<file path="config.mk">
export PLATFORM = asap7
export DESIGN_NAME = rgb_pixel_packer
export DESIGN_NICKNAME = d
export VERILOG_FILES = /design/src/rtl/rgb_pixel_packer.sv
export SDC_FILE = /design/constraint.sdc
export NUM_CORES = 1
export LEC_CHECK = 0
export ABC_AREA = 0
export ABC_CLOCK_PERIOD_IN_PS = 280
export BUFFER_PORTS_ARGS = -buffer_cell BUFx2_ASAP7_75t_R
export CAP_MARGIN = 20
export CORE_UTILIZATION = 40
export CORNER = BC
export CTS_CLUSTER_SIZE = 25
export DETAILED_ROUTE_END_ITERATION = 10
export GPL_ROUTABILITY_DRIVEN = 0
export HOLD_SLACK_MARGIN = 15.0
export SYNTH_ARGS = -nofsm -noshare
export SYNTH_HDL_FRONTEND = slang
export SYNTH_SLANG_ARGS = --single-unit
</file>
<file path="constraint.sdc">
# times in ps, capacitances in fF
create_clock -name clk -period 280 [get_ports clk]
set_input_delay 28 -clock clk [delete_from_list [all_inputs] [get_ports clk]]
set_output_delay 28 -clock clk [all_outputs]
set_load 2 [all_outputs]
</file>
<file path="src/rtl/rgb_pixel_packer.sv">
// -----------------------------------------------------------------------------
// rgb_pixel_packer
//
// Output stage behind the ISP top. The ISP emits one colour component per beat
// (RED, GREEN, BLUE, in that order). This block gathers each R,G,B triplet into
// one 24-bit {R,G,B} word and queues it in a small FIFO. A valid/ready master
// port hands the queued words to the frame writer. The block also flags
// components that arrive out of order and packed words that are lost because
// the FIFO is full.
//
// Ports
//   clk          in   1      clock, rising edge
//   rst_n        in   1      asynchronous reset, active low
//   pixel_in     in   8      component value
//   valid_in     in   1      component beat valid; upstream cannot be stalled
//   color_in     in   2      component colour (RED/GREEN/BLUE/VOID)
//   last_col_in  in   1      component belongs to the last column of a row
//   last_pic_in  in   1      component belongs to the last pixel of the frame
//   clear_err    in   1      synchronous pulse; clears seq_err and overflow
//   m_data       out  24     {R,G,B} word at the FIFO head (0 while empty)
//   m_last_col   out  1      head word ends a row
//   m_last_pic   out  1      head word ends the frame
//   m_valid      out  1      FIFO not empty
//   m_ready      in   1      consumer takes the head when m_valid & m_ready
//   frame_done   out  1      1-cycle pulse after the last_pic word is popped
//   pix_count    out  CNT_W  words popped in the current frame, saturating
//   seq_err      out  1      sticky: a component arrived out of order
//   overflow     out  1      sticky: a packed word was dropped on a full FIFO
//
// Colour encoding: RED=0, GREEN=1, BLUE=2, VOID=3.
//
// Assembler states
//   state | meaning
//   EXP_R | waiting for the RED component of a new triplet
//   EXP_G | RED held, waiting for GREEN
//   EXP_B | RED and GREEN held, waiting for BLUE
// -----------------------------------------------------------------------------
module rgb_pixel_packer #(
  parameter int FIFO_DEPTH = 8,
  parameter int CNT_W      = 16
) (
  input  logic             clk,
  input  logic             rst_n,
  input  logic [7:0]       pixel_in,
  input  logic             valid_in,
  input  logic [1:0]       color_in,
  input  logic             last_col_in,
  input  logic             last_pic_in,
  input  logic             clear_err,
  output logic [23:0]      m_data,
  output logic             m_last_col,
  output logic             m_last_pic,
  output logic             m_valid,
  input  logic             m_ready,
  output logic             frame_done,
  output logic [CNT_W-1:0] pix_count,
  output logic             seq_err,
  output logic             overflow
);

  localparam logic [1:0] COLOR_RED   = 2'd0;
  localparam logic [1:0] COLOR_GREEN = 2'd1;
  localparam logic [1:0] COLOR_BLUE  = 2'd2;
  localparam logic [1:0] COLOR_VOID  = 2'd3;

  localparam int AW = $clog2(FIFO_DEPTH);

  localparam logic [AW:0]      PTR_ONE = {{AW{1'b0}}, 1'b1};
  localparam logic [CNT_W-1:0] CNT_ONE = {{(CNT_W-1){1'b0}}, 1'b1};

  typedef enum logic [1:0] {
    EXP_R = 2'd0,
    EXP_G = 2'd1,
    EXP_B = 2'd2
  } state_t;

  // ---------------------------------------------------------------------------
  // Triplet assembler
  // ---------------------------------------------------------------------------
  state_t      r_state;
  state_t      w_state_nxt;
  logic [7:0]  r_red;
  logic [7:0]  r_green;
  logic        r_col_acc;
  logic        r_pic_acc;

  logic        w_beat;
  logic        w_ld_r;
  logic        w_ld_g;
  logic        w_push_req;
  logic        w_ord_err;
  logic [25:0] w_word;

  assign w_beat = valid_in && (color_in != COLOR_VOID);

  always_comb begin
    w_state_nxt = r_state;
    w_ld_r      = 1'b0;
    w_ld_g      = 1'b0;
    w_push_req  = 1'b0;
    w_ord_err   = 1'b0;
    if (w_beat) begin
      case (r_state)
        EXP_R: begin
          if (color_in == COLOR_RED) begin
            w_ld_r      = 1'b1;
            w_state_nxt = EXP_G;
          end else begin
            w_ord_err   = 1'b1;
            w_state_nxt = EXP_R;
          end
        end
        EXP_G: begin
          if (color_in == COLOR_GREEN) begin
            w_ld_g      = 1'b1;
            w_state_nxt = EXP_B;
          end else if (color_in == COLOR_RED) begin
            // A stray RED restarts the triplet with itself as the new R.
            w_ord_err   = 1'b1;
            w_ld_r      = 1'b1;
            w_state_nxt = EXP_G;
          end else begin
            w_ord_err   = 1'b1;
            w_state_nxt = EXP_R;
          end
        end
        EXP_B: begin
          if (color_in == COLOR_BLUE) begin
            w_push_req  = 1'b1;
            w_state_nxt = EXP_R;
          end else if (color_in == COLOR_RED) begin
            w_ord_err   = 1'b1;
            w_ld_r      = 1'b1;
            w_state_nxt = EXP_G;
          end else begin
            w_ord_err   = 1'b1;
            w_state_nxt = EXP_R;
          end
        end
        default: begin
          w_state_nxt = EXP_R;
        end
      endcase
    end
  end

  always_ff @(posedge clk or negedge rst_n) begin
    if (!rst_n) begin
      r_state   <= EXP_R;
      r_red     <= 8'd0;
      r_green   <= 8'd0;
      r_col_acc <= 1'b0;
      r_pic_acc <= 1'b0;
    end else begin
      r_state <= w_state_nxt;
      // Loading R starts a fresh triplet, so the flags restart from this beat.
      if (w_ld_r) begin
        r_red     <= pixel_in;
        r_col_acc <= last_col_in;
        r_pic_acc <= last_pic_in;
      end
      if (w_ld_g) begin
        r_green   <= pixel_in;
        r_col_acc <= r_col_acc | last_col_in;
        r_pic_acc <= r_pic_acc | last_pic_in;
      end
    end
  end

  // BLUE is never registered: it goes straight into the FIFO entry together
  // with the held R and G.
  assign w_word = {r_red, r_green, pixel_in,
                   r_col_acc | last_col_in,
                   r_pic_acc | last_pic_in};

  // ---------------------------------------------------------------------------
  // Packed-word FIFO
  // ---------------------------------------------------------------------------
  logic [25:0] r_mem [FIFO_DEPTH];
  logic [AW:0] r_wr_ptr;
  logic [AW:0] r_rd_ptr;

  logic        w_empty;
  logic        w_full;
  logic        w_pop;
  logic        w_push;
  logic        w_drop;
  logic [25:0] w_head;

  assign w_empty = (r_wr_ptr == r_rd_ptr);
  assign w_full  = (r_wr_ptr[AW] != r_rd_ptr[AW]) &&
                   (r_wr_ptr[AW-1:0] == r_rd_ptr[AW-1:0]);
  assign w_pop   = !w_empty && m_ready;
  // A pop in the same cycle frees the slot the push needs.
  assign w_push  = w_push_req && (!w_full || w_pop);
  assign w_drop  = w_push_req && w_full && !w_pop;
  assign w_head  = r_mem[r_rd_ptr[AW-1:0]];

  always_ff @(posedge clk) begin
    if (w_push) begin
      r_mem[r_wr_ptr[AW-1:0]] <= w_word;
    end
  end

  always_ff @(posedge clk or negedge rst_n) begin
    if (!rst_n) begin
      r_wr_ptr <= '0;
      r_rd_ptr <= '0;
    end else begin
      if (w_push) begin
        r_wr_ptr <= r_wr_ptr + PTR_ONE;
      end
      if (w_pop) begin
        r_rd_ptr <= r_rd_ptr + PTR_ONE;
      end
    end
  end

  // Head fields are masked while empty so the port never shows stale words.
  assign m_valid    = !w_empty;
  assign m_data     = m_valid ? w_head[25:2] : 24'd0;
  assign m_last_col = m_valid & w_head[1];
  assign m_last_pic = m_valid & w_head[0];

  // ---------------------------------------------------------------------------
  // Frame accounting and sticky status
  // ---------------------------------------------------------------------------
  logic [CNT_W-1:0] r_pix_count;
  logic             r_frame_done;
  logic             r_seq_err;
  logic             r_overflow;

  always_ff @(posedge clk or negedge rst_n) begin
    if (!rst_n) begin
      r_pix_count  <= '0;
      r_frame_done <= 1'b0;
    end else begin
      r_frame_done <= w_pop && w_head[0];
      if (w_pop) begin
        if (w_head[0]) begin
          r_pix_count <= '0;
        end else if (r_pix_count != '1) begin
          r_pix_count <= r_pix_count + CNT_ONE;
        end
      end
    end
  end

  // A new error in the same cycle as clear_err takes priority.
  always_ff @(posedge clk or negedge rst_n) begin
    if (!rst_n) begin
      r_seq_err  <= 1'b0;
      r_overflow <= 1'b0;
    end else begin
      if (w_ord_err) begin
        r_seq_err <= 1'b1;
      end else if (clear_err) begin
        r_seq_err <= 1'b0;
      end
      if (w_drop) begin
        r_overflow <= 1'b1;
      end else if (clear_err) begin
        r_overflow <= 1'b0;
      end
    end
  end

  assign pix_count  = r_pix_count;
  assign frame_done = r_frame_done;
  assign seq_err    = r_seq_err;
  assign overflow   = r_overflow;

endmodule

</file>
# Yosys cells after proc, flatten, opt, wreduce, memory -nomap -nowiden
# Memory sizes are Yosys's and may differ from the RTL's.
# Cells that the tools add are included.
# W data, S select, Z words.
# classes
mux	32
n_eq_ne	9
bitwise_logic	4
n_reduce_logical	18
n_addsub	3
# op_table
op	count
$mux W16	2
$mux W1	25
$mux W24	1
$add A16 B1 Y16 const B	1
$ne A16 B16 Y1 const B	1
$add A4 B1 Y4 const B	2
$reduce_bool A2 Y1	4
$logic_and A1 B1 Y1	7
$pmux W1 S3	2
$pmux W2 S3	1
$eq A2 B1 Y1 const B	2
$eq A2 B2 Y1 const B	2
$eq A4 B4 Y1	1
$logic_not A2 Y1	2
$eq A3 B3 Y1	1
$logic_not A1 Y1	3
$and A1 B1 Y1	2
$mux W2	1
$ne A2 B2 Y1 const B	1
$or A1 B1 Y1	2
$reduce_and A2 Y1	1
$logic_or A1 B1 Y1	1
$ne A1 B1 Y1	1
# word_totals
mem_bits_rw	208
reg_bits	47
memories	1
output_inout_bits	46
in_bits	17
# mem_list
memory	words	width	read_ports	rd_clocked_by_memory_dff	write_ports	line	text
r_mem	8	26	1	0	1	179	logic [25:0] r_mem [FIFO_DEPTH];

# Longest topological paths before layout
# Gate-level depths: netlist of run 1.
# depth
word_depth	7
mapped_depth	10
depth_no_buf	6

# Worst setup path before layout of run 1
# No wires, ideal clock.
# synth_timing
kind	register -> register
startpoint	register r_wr_ptr[2]
endpoint	memory r_mem[7][15]
required_ps	265.0
arrival_time_ps	222.5
path_stages_with_launch	11
n_path_buf	4
synth_period_minus_slack_ps	237.6
slack_ps	42.4
path_cell_list	DFFASRHQNx1 -> BUFx6f -> XOR2x2 -> OR5x2 -> AND2x4 -> BUFx12f -> AND3x2 -> BUFx6f -> BUFx12f -> NAND2x1 -> OA21x2
# synth_between
elab_chain_len	7
# synth_lines
element	line	text
start, declared	180	logic [AW:0] r_wr_ptr;
start signal, assigned	211	r_wr_ptr <= r_wr_ptr + PTR_ONE;
$eq A4 B4 Y1 or $eq A3 B3 Y1 (tied branches)	190, 192	
$logic_not A1 Y1 or $logic_and A1 B1 Y1 (tied branches)	193, 191	
$logic_and A1 B1 Y1 or $logic_not A1 Y1 (tied branches)	193, 195	
$logic_or A1 B1 Y1	195	assign w_push = w_push_req && (!w_full || w_pop);
$logic_and A1 B1 Y1	195	
$mux W1	200	if (w_push) begin
$mux W1 (not written as such)	201	r_mem[r_wr_ptr[AW-1:0]] <= w_word;
end, declared	179	
# Parallel ways exist; a longest one is shown, timed or not.

# Worst setup path in the final report of run 1
# layout_timing
startpoint	register r_rd_ptr[1]
endpoint	output port m_data[1]
# layout_between
elab_chain_len	2
# layout_lines
element	line	text
start, declared	181	logic [AW:0] r_rd_ptr;
start signal, assigned	214	r_rd_ptr <= r_rd_ptr + PTR_ONE;
$mem_v2 Z8 W26 or $eq A4 B4 Y1 (tied branches)	n/a	
$mux W24 (*)	221	assign m_data = m_valid ? w_head[25:2] : 24'd0;
end, declared	50	output logic [23:0] m_data,
# Every way passes the cells marked *; elsewhere a longest branch is shown, timed or not.

==> results of run 1 <==
tightest hold or removal path, delay by kind of cell:
family | cells | cell delay [ps]
buf+inv | 4 | 89
logic make-up after synthesis:
kind of cell           count (synthesis)  share of synthesized area [%]
AND/OR/NAND/NOR                      468                          23.11
XOR/XNOR                              11                         0.9860
AO/OA/AOI/OAI                        394                          23.41
other                                  1                        0.02425
flip-flops                           255                          43.50
buffers and inverters                256                          8.963
area by class of cell:
cell class                 instances  area (um2)  share of cell area [%]
multi-input combinational        873       86.02                   42.03
sequential                       255       78.47                   38.34
timing repair buffer             206       19.61                   9.582
clock buffer                      55       7.829                   3.826
inverter                         137       6.124                   2.992
tap                              156       4.549                   2.223
tie                               47       2.056                   1.004
cells in the mapped netlist, types with 3 or more instances:
cell	instances	area, um2
BUFx4f	3	0.3499
AOI21x1	73	8.515
DFFASRHQNx1	47	17.82
OAI22x1	5	0.7290
AO21x2	6	0.6124
AND4x1	5	0.5103
OR4x1	15	1.531
AND2x2	100	8.748
AND3x1	25	2.187
BUFx3	25	2.187
BUFx6f	6	0.8748
OR5x1	3	0.3499
OR3x1	51	4.461
OA211x2	104	12.13
AO32x1	4	0.4666
AND4x2	4	0.4666
BUFx12f	3	0.7873
OR2x2	7	0.6124
OAI21x1	9	1.050
AO21x1	80	6.998
XOR2x2	3	0.4811
BUFx2	82	5.978
NAND2x1	205	17.93
NOR2x1	46	4.024
DFFHQNx1	208	60.65
XNOR2x2	7	1.123
OA21x2	109	11.12
INVx1	137	5.992
timing repair:
action,CTS,global route
pin swaps,5,31
resized for setup,82,30
setup endpoints to repair,27,27
gates cloned,9,3
hold buffers,71,0
setup buffers,9,5
hold endpoints to repair,172,0
per-stage QoR:
step | util [%] | instance area (um2) | setup WS, ps | setup TNS (ps) | instances
after global placement | 41.73 | 186.0 | 25.86 | 0 | 1578
final | 45.91 | 204.7 | -16.72 | -354.9 | 1729
after detailed placement | 41.73 | 186.0 | 23.86 | 0 | 1578
after floorplan | - | 182.4 | 42.44 | 0 | 1431
after CTS | 45.59 | 203.3 | -14.71 | -292.0 | 1722
after global routing | 45.91 | 204.7 | -28.45 | -678.2 | 1729
state kept, by name, indices dropped and copies added, names as in the netlist, 2 cells and up:
| name | cells |
|---|---|
| r_rd_ptr | 4 |
| r_green | 8 |
| r_state | 2 |
| r_red | 8 |
| pix_count | 16 |
| r_wr_ptr | 4 |
| r_mem | 208 |
layer usage:
metal  up-vias  GRT usage (%)
M7           -              0
M6           0              0
M5           0          1.546
M4          68          1.374
M3         631          18.57
M2        7143          22.50
M1        4863              -
power by group:
| part | total [mW] | switching [mW] | internal [mW] |
|---|---|---|---|
| clock network | 1.18 | 0.492 | 0.686 |
| logic | 2.63 | 1.22 | 1.41 |
| registers | 1.83 | 0.176 | 1.65 |
worst paths after layout:
kind / startpoint / to / slack, ps / depth (start not counted)
max: r_rd_ptr[1] / m_data[1] / -17 / 8
min: rst_n / pix_count[4] / 14 / 4
max reg2reg: r_rd_ptr[0] / r_mem[7][6] / 17 / 8
min reg2reg: r_mem[6][15] / r_mem[6][15] / 36 / 1
max in group asynchronous: rst_n / r_green[1] / 216 / 4
min in group clk: pixel_in[4] / r_green[4] / 19 / 5
==> reports/qor.csv, run 1 <==
stage,metric,value,unit
status,status,"complete, but fails checks",
status,failing checks,negative setup slack,
global_routing,first-pass GRT wire length,6214,um
route,first drt pass iteration count,4,
die,Rows,78,
place,PortBufs,62,
global_routing,vias in the first global route,11280,
yosys,synthesis-stage register bit count,255,
clock_tree,worst-case clock buffer depth,3,
sta,Hold Slack,14.43,ps
yosys,Most used DFF post-synth,DFFHQNx1,
power,Leak,137.6,nW
sta,max-slew violations,0,
power,Max VDD drop,0.008110,V
route,residual DRC count,0,
sta,"Setup violations, final",27,
route,ANT nets after route,0,
sta,Tmin final,296.7,ps
sta,Worst slew margin,39.75,%
critical_path,Worst Path Required,252,ps
clock_tree,Clock transition at path regs,13,ps
clock_tree,H-tree levels,1,
power,Power Dens Cells,27570,nW/um2
global_routing,grt ovf,0,
route,Vias,12710,
yosys,Synth cell types,38,
critical_path,CP max stage cell,DFFASRHQNx1,
critical_path,Critical path buffers and inverters,4,
critical_path,type of destination of the critical path,output port,
global_routing,overall global routing resource usage,9.064,%
critical_path,"delay-heaviest family, CP",compound AO/OA/AOI/OAI gates,
route,DR WL M4,325,um
yosys,register area share after synthesis,43.50,%
die,initial cell density of the core,40.47,%
finish,"commonest non-fill, non-tap cells in the layout","DFFHQNx1, NAND2x1, INVx1, BUFx2, OA21x2",
clock_tree,clk root buf,BUFx4,
critical_path,CP Max Fanout,17,
clock_tree,Skew-Pair Late Insertion Delay,77,ps
sta,Clock Skews,6.188,ps
power,Final Power,5.642,mW
die,core area,445.8,um2
route,M3 routed WL,2003,um
critical_path,CP Data Arrival Time,269,ps
finish,nets,1567,
global_routing,largest net degree at the start of global routing,48,
sta,period utilisation layout,106.0,%
finish,"most common cell after layout, fill and taps aside",DFFHQNx1,
finish,share of layout cells above drive strength 1,38.97,%
route,Total Wirelength,4146,um
die,Die Ht,23.24,um
clock_tree,CTS Buf Count,30,
critical_path,Startpoint Class,flip-flop,
yosys,ys async rst share,18.43,%
route,uppermost layer routed,M5,
critical_path,"slowest stage delay, CP",46,ps
sta,fin worst setup slack,-16.72,ps
clock_tree,clk sinks,255,
yosys,Synthesis Warnings,1,
sta,"Hold Vio Cnt, Final",0,
die,Die ar.,539.9,um2
place,detailed placement HPWL,2519,um
route,vias per std cell,7.348,
sta,RSZ-0062 raised after global routing,true,
critical_path,WS Path Type,reg -> out,
yosys,Synth Cell Area,180.4,um2
critical_path,worst-path cell chain,BUFx6f > BUFx12f > BUFx12f > NAND2x1 > OA211x2 > AO21x1 > OA211x2 > BUFx3,
finish,Ant. Diodes,0,
worst_hold_path,Hold WC Path Type,in -> async,
yosys,Mean Syn Cell Area,0.1303,um2
route,per-cell routed wire length,2.398,um
yosys,Synth Instances,1385,
route,drt first-iter violations,248,
finish,Area Overhead vs Synth,13.45,%
flow_run,max-cap violation count,0,
sta,highest clock rate,3.370,GHz
sta,Least-Margin Pin Slew,192.8,ps
die,width of the die,23.24,um
clock_tree,TritonCTS clock tree,done,
route,WL M2,1740,um
die,I/O pin cnt,63,
finish,# fillers,2259,
(Power assumes the default switching activity.)
==> inputs of run 2 (changes only) <==
--- a/config.mk
+++ b/config.mk
@@ -9,12 +9,14 @@
 export ABC_CLOCK_PERIOD_IN_PS = 280
 export BUFFER_PORTS_ARGS = -buffer_cell BUFx2_ASAP7_75t_R
 export CAP_MARGIN = 20
-export CORE_UTILIZATION = 40
+export CORE_UTILIZATION = 60
 export CORNER = BC
+export CTS_BUF_LIST = BUFx4_ASAP7_75t_R BUFx8_ASAP7_75t_R
 export CTS_CLUSTER_SIZE = 25
 export DETAILED_ROUTE_END_ITERATION = 10
 export GPL_ROUTABILITY_DRIVEN = 0
 export HOLD_SLACK_MARGIN = 15.0
+export PLACE_DENSITY = 0.8
 export SYNTH_ARGS = -nofsm -noshare
 export SYNTH_HDL_FRONTEND = slang
 export SYNTH_SLANG_ARGS = --single-unit
==> constraint.sdc (replaced) <==
# times in ps, capacitances in fF
create_clock -name clk -period 280 [get_ports clk]
set_input_delay 28 -clock clk [delete_from_list [all_inputs] [get_ports clk]]
set_output_delay 28 -clock clk [all_outputs]
set_load 1 [all_outputs]
==> run 2 against run 1 <==
Effect of this change:
- the run still ends with negative setup slack unresolved
- utilization rose by 24 points
- flip-flop and latch count did not move
- worst setup slack got worse by 1.6 ps
- sequential power barely moved
- routed wire length fell by 6.5%
- total power fell by 1.3%
- global-route usage rose by 3.4 points
- combinational power fell by 2%
- critical path type unchanged
==> reports/qor.csv, run 2 (same netlist as run 1, synthesis figures left out) <==
stage,metric,value,unit,change
route,per-cell routed wire length,2.282,um,-4.8%
die,Die Ht,19.34,um,-17%
die,Die ar.,374.0,um2,-31%
die,width of the die,19.34,um,-17%
sta,Worst slew margin,47.86,%,+8.1 points
power,Power Dens Cells,27290,nW/um2,-1.0%
route,first drt pass iteration count,4,,unchanged
global_routing,largest net degree at the start of global routing,48,,unchanged
sta,setup tns final,-323.3,ps,+31.59 ps
global_routing,vias in the first global route,11580,,+2.7%
die,core area,293.9,um2,-34%
route,M3 routed WL,1911,um,-4.6%
power,Final Power,5.571,mW,-1.3%
critical_path,"slowest stage delay, CP",58,ps,+12 ps
status,failing checks,negative setup slack,,
finish,Finished Core Util,69.44,%,+24 points
worst_hold_path,Hold WC Path Type,in -> async,,
route,residual DRC count,0,,unchanged
critical_path,CP Data Arrival Time,270,ps,+2 ps
die,Rows,63,,-19%
critical_path,FF-to-FF setup slack,12,ps,-4 ps
sta,period utilisation layout,106.6,%,+0.58 points
power,Leak,137.7,nW,about the same
sta,"Setup violations, final",26,,-3.7%
finish,Ant. Diodes,0,,unchanged
sta,max-slew violations,0,,unchanged
finish,share of layout cells above drive strength 1,38.65,%,-0.32 points
clock_tree,TritonCTS clock tree,done,,
route,DR WL M4,496,um,+53%
finish,"most common cell after layout, fill and taps aside",DFFHQNx1,,
flow_run,max-cap violation count,0,,unchanged
critical_path,Reg2Reg Capture Point,r_mem[2][8],,
finish,max FFs per register,208,,unchanged
clock_tree,clk root buf,BUFx4,,
sta,Clock Skews,5.801,ps,-0.3872 ps
die,initial cell density of the core,61.37,%,+21 points
critical_path,CP Max Fanout,7,,-10
route,Vias,12850,,+1.1%
critical_path,R2R depth,9,,+1
finish,# fillers,1469,,-35%
route,Total Wirelength,3877,um,-6.5%
finish,nets,1567,,unchanged
clock_tree,H-tree levels,1,,unchanged
clock_tree,clk sinks,255,,unchanged
critical_path,worst-path cell chain,BUFx6f > BUFx6f > BUFx6f > OA211x2 > OR3x1 > OA211x2 > BUFx3,,
sta,"Hold Vio Cnt, Final",0,,unchanged
critical_path,CP max stage cell,DFFASRHQNx1,,
critical_path,most used cell along the critical path,BUFx6f,,
die,I/O pin cnt,63,,unchanged
route,vias per std cell,7.563,,+2.9%
critical_path,WS Path Type,reg -> out,,
critical_path,type of destination of the critical path,output port,,
global_routing,grt ovf,0,,unchanged
place,PortBufs,62,,unchanged
finish,Area Overhead vs Synth,13.15,%,
sta,Least-Margin Pin Slew,166.8,ps,-25.96 ps
power,Max VDD drop,0.009491,V,+17%
clock_tree,Clock transition at path regs,13,ps,about the same
finish,"commonest non-fill, non-tap cells in the layout","DFFHQNx1, NAND2x1, INVx1, BUFx2, OA21x2",,
clock_tree,CTS Buf Count,29,,-3.3%
critical_path,Worst R2R Start,r_rd_ptr[0],,
critical_path,Worst Path Required,252,ps,about the same
sta,Tmin final,298.3,ps,+1.621 ps
status,status,"complete, but fails checks",,
clock_tree,Skew-Pair Late Insertion Delay,76,ps,about the same
sta,fin worst setup slack,-18.34,ps,-1.621 ps
clock_tree,worst-case clock buffer depth,3,,unchanged
sta,RSZ-0062 raised after global routing,true,,
global_routing,overall global routing resource usage,12.48,%,+3.4 points
route,WL M2,1381,um,-21%
route,drt first-iter violations,298,,+20%
sta,highest clock rate,3.352,GHz,-0.54%
global_routing,first-pass GRT wire length,5957,um,-4.1%
critical_path,Startpoint Class,flip-flop,,
route,ANT nets after route,0,,unchanged
place,detailed placement HPWL,2290,um,-9.1%
run 2: worst max path at each step:
stage / start / endpoint / slack, ps / cells past startpoint
floorplan: r_wr_ptr[2] / r_mem[7][15] / 42 / 10
finish: r_rd_ptr[1] / m_data[5] / -18 / 7
global placement: r_rd_ptr[1] / pix_count[9] / 31 / 8
global route: r_rd_ptr[1] / m_data[1] / -27 / 7
CTS: r_rd_ptr[1] / m_data[2] / -17 / 7
detailed placement: r_rd_ptr[1] / pix_count[9] / 28 / 8
run 2: report_power, final:
group / internal [mW] / switching, mW / total, mW / leakage, nW
Clock: 0.664 / 0.490 / 1.15 / 6.31
Combinational: 1.44 / 1.14 / 2.58 / 96.6
Sequential: 1.65 / 0.182 / 1.84 / 34.7
Total: 3.76 / 1.82 / 5.57 / 138
run 2: what timing repair did:
item	4_1_cts	5_1_grt
hold endpoints to repair	171	1
cloned	10	2
setup buffers	14	3
endpoints found under the setup margin	27	26
hold buffers	69	1
resized for setup	77	19
pin swaps	10	10
run 2: final cells by class:
type / count / area [um2] / share of cell area (%)
multi-input cells: 873 / 85.96 / 42.11
tie cells: 47 / 2.056 / 1.007
clock buffers: 49 / 7.334 / 3.593
inverters: 137 / 6.007 / 2.943
well taps: 126 / 3.674 / 1.800
repair buffers: 207 / 20.34 / 9.964
flip-flops and latches: 255 / 78.47 / 38.44
clock inverters: 5 / 0.2770 / 0.1357
run 2: metrics by stage:
step	instance area, um2	cells	hold slack (ps)	setup WS, ps
after floorplan	182.4	1431	11.10	42.44
after global placement	185.3	1546	36.13	31.10
after detailed placement	185.3	1546	36.54	28.40
after CTS	203.0	1693	15.29	-17.29
after global routing	204.1	1699	15.07	-26.55
final	204.1	1699	16.02	-18.34
run 2: worst max-delay path: cells and delay by family (launching register included):
family          cells  cell delay [ps]
compound gates      2               53
simple gates        1               20
buf+inv             4               64
flops               1               58
run 2: routing by layer:
layer	GRT usage (%)	vias to the layer above	share of wire [%]
M7	0	-	0
M4	2.418	89	13
M2	29.83	6994	36
M5	2.173	3	2.2
M1	-	4862	-
M6	0	0	0.077
M3	26.19	901	49
==> inputs of run 3 (changes only) <==
==> constraint.sdc (replaced) <==
# times in ps, capacitances in fF
create_clock -name clk -period 280 [get_ports clk]
set_input_delay 14 -clock clk [delete_from_list [all_inputs] [get_ports clk]]
set_output_delay 14 -clock clk [all_outputs]
set_load 1 [all_outputs]
==> run 3 against run 2 <==
Effect of this change:
- the flow still finishes with violations (negative setup slack)
- highest routed layer is now M5
- clock skew grew 2.0 ps
- worst setup slack gained 11 ps
- clock power grew 6%
- worst hold slack gained 0.97 ps
- critical path type unchanged
==> reports/qor.csv, run 3 (same netlist as run 1, synthesis figures left out) <==
stage,metric,value,unit,change
status,status,"complete, but fails checks",,
status,failing checks,negative setup slack,,
route,WL M2,1367,um,-1.0%
critical_path,"slowest stage delay, CP",43,ps,-15 ps
clock_tree,clk root buf,BUFx4,,
critical_path,CP max stage cell,DFFASRHQNx1,,
global_routing,vias in the first global route,11570,,-0.11%
global_routing,overall global routing resource usage,12.11,%,-0.37 points
critical_path,worst-path cell chain,BUFx6f > BUFx6f > XOR2x2 > NOR3x1 > NAND2x2 > BUFx6f > BUFx6f > AND3x1 > BUFx3,,
critical_path,CP Max Fanout,7,,unchanged
clock_tree,CTS Buf Count,30,,+3.4%
critical_path,Startpoint Class,flip-flop,,
finish,Finished Core Util,69.57,%,+0.12 points
power,Final Power,5.525,mW,-0.82%
clock_tree,TritonCTS clock tree,done,,
worst_hold_path,Hold WC Path Type,in -> reg,,
critical_path,CP Data Arrival Time,273,ps,+3 ps
finish,max FFs per register,208,,unchanged
place,dpl ws,22.23,ps,-6.176 ps
finish,nets,1580,,+0.83%
route,Vias,12870,,+0.15%
sta,max-slew violations,0,,unchanged
global_routing,first-pass GRT wire length,5856,um,-1.7%
power,Comb power frac,44.7,%,-1.6 points
die,core area,293.9,um2,unchanged
power,Leak,137.7,nW,about the same
route,vias per std cell,7.512,,-0.67%
power,Power Dens Cells,27020,nW/um2,-1.0%
critical_path,Critical path buffers and inverters,5,,+1
critical_path,"delay-heaviest family, CP",buffers and inverters,,
clock_tree,worst-case clock buffer depth,3,,unchanged
die,width of the die,19.34,um,unchanged
sta,Clock Skews,7.804,ps,+2.004 ps
die,Die Ht,19.34,um,unchanged
sta,period utilisation layout,102.6,%,-3.9 points
power,clock power share,22.1,%,+1.4 points
die,Rows,63,,unchanged
worst_hold_path,Hold Path Origin,pixel_in[1],,
clock_tree,Skew-Pair Late Insertion Delay,77,ps,about the same
clock_tree,clk sinks,255,,unchanged
finish,Area Overhead vs Synth,13.35,%,
power,Flop pwr share,33.1,%,about the same
power,Max VDD drop,0.009688,V,+2.1%
die,initial cell density of the core,61.37,%,unchanged
sta,setup tns final,-97.22,ps,+226.1 ps
global_routing,grt ovf,0,,unchanged
sta,fin worst setup slack,-7.330,ps,+11.01 ps
route,per-cell routed wire length,2.222,um,-2.6%
die,Die ar.,374.0,um2,unchanged
finish,Ant. Diodes,0,,unchanged
place,PortBufs,62,,unchanged
route,ANT nets after route,0,,unchanged
die,I/O pin cnt,63,,unchanged
sta,Tmin final,287.3,ps,-11.01 ps
route,drt first-iter violations,352,,+18%
critical_path,Worst Path Required,266,ps,+14 ps
sta,Least-Margin Pin Slew,186.1,ps,+19.28 ps
power,sw frac,32.60,%,about the same
power,P_int,3.723,mW,-0.85%
critical_path,type of destination of the critical path,output port,,
route,M3 routed WL,1896,um,-0.78%
sta,"Hold Vio Cnt, Final",0,,unchanged
sta,Worst slew margin,41.84,%,-6.0 points
critical_path,Worst R2R Start,r_rd_ptr[1],,
route,DR WL M4,454,um,-8.5%
sta,RSZ-0062 raised after global routing,true,,
route,residual DRC count,0,,unchanged
route,Total Wirelength,3806,um,-1.8%
sta,"Setup violations, final",22,,-15%
critical_path,crit path launch,r_rd_ptr[1],,
finish,share of layout cells above drive strength 1,39.45,%,+0.79 points
route,first drt pass iteration count,4,,unchanged
sta,highest clock rate,3.480,GHz,+3.8%
flow_run,max-cap violation count,0,,unchanged
finish,# fillers,1483,,+0.95%
global_routing,largest net degree at the start of global routing,48,,unchanged
power,P_sw,1.801,mW,-0.75%
finish,"commonest non-fill, non-tap cells in the layout","DFFHQNx1, NAND2x1, BUFx2, INVx1, OA21x2",,
clock_tree,Clock transition at path regs,13,ps,about the same
critical_path,most used cell along the critical path,BUFx6f,,
place,detailed placement HPWL,2340,um,+2.2%
clock_tree,H-tree levels,1,,unchanged
critical_path,WS Path Type,reg -> out,,
sta,Hold Slack,16.99,ps,+0.9676 ps
finish,"most common cell after layout, fill and taps aside",DFFHQNx1,,
-- run 3: worst paths after layout --
kind,slack [ps],cells past startpoint,end
setup / recovery,-7,9,m_data[15]
setup reg to reg,9,10,r_mem[2][7]
hold / removal,17,6,r_mem[2][3]
max in group asynchronous,207,6,r_green[0]
hold reg to reg,37,1,r_mem[6][18]
min in group asynchronous,20,6,pix_count[13]
-- run 3: layer usage --
metal	GRT usage [%]	share of wire [%]	vias up
M7	0	0	-
M6	0	0	0
M3	25.20	50	850
M2	29.15	36	7033
M1	-	-	4890
M5	2.195	2.3	0
M4	2.333	12	95
-- run 3: final cells by class --
class	count	area (um2)	area share [%]
clock buffers	52	7.932	3.879
clock inverters	4	0.4811	0.2353
inverters	137	6.051	2.959
multi-input cells	873	86.08	42.10
flip-flops and latches	255	78.47	38.37
well taps	126	3.674	1.797
tie cells	47	2.056	1.005
repair buffers	219	19.74	9.654
-- run 3: worst reg2reg max path: stages (launching register included) --
cell	delay (ps)
DFFASRHQNx1	43
BUFx6f	19
BUFx6f	16
XOR2x2	20
OR5x2	46
AND2x4	24
AND4x2	31
BUFx6f	28
NOR2x1	12
AO21x1	12
BUFx2	13
-- run 3: what timing repair did --
item                       4_1_cts  5_1_grt
setup buffers                    3        8
setup endpoints to repair       26       26
hold buffers                    92        1
gates cloned                     3        6
resized for setup               37       43
hold endpoints to repair       173        1
pin swaps                        2       13
-- run 3: through the flow --
step / instance area (um2) / instances
6_report: 204.5 / 1713
5_1_grt: 204.5 / 1713
4_1_cts: 201.7 / 1698
3_5_place_dp: 184.8 / 1544
3_3_place_gp: 184.8 / 1544
2_1_floorplan: 182.4 / 1431
-- run 3: power by group through the flow --
stage / clock, mW / combinational [mW] / sequential, mW
6_report: 1.22 / 2.47 / 1.83
4_1_cts: 1.22 / 2.28 / 1.83
3_3_place_gp: 0 / 2.11 / 1.87
3_5_place_dp: 0 / 2.12 / 1.88
5_1_grt: 1.27 / 2.56 / 1.84
2_1_floorplan: 0 / 1.85 / 1.78
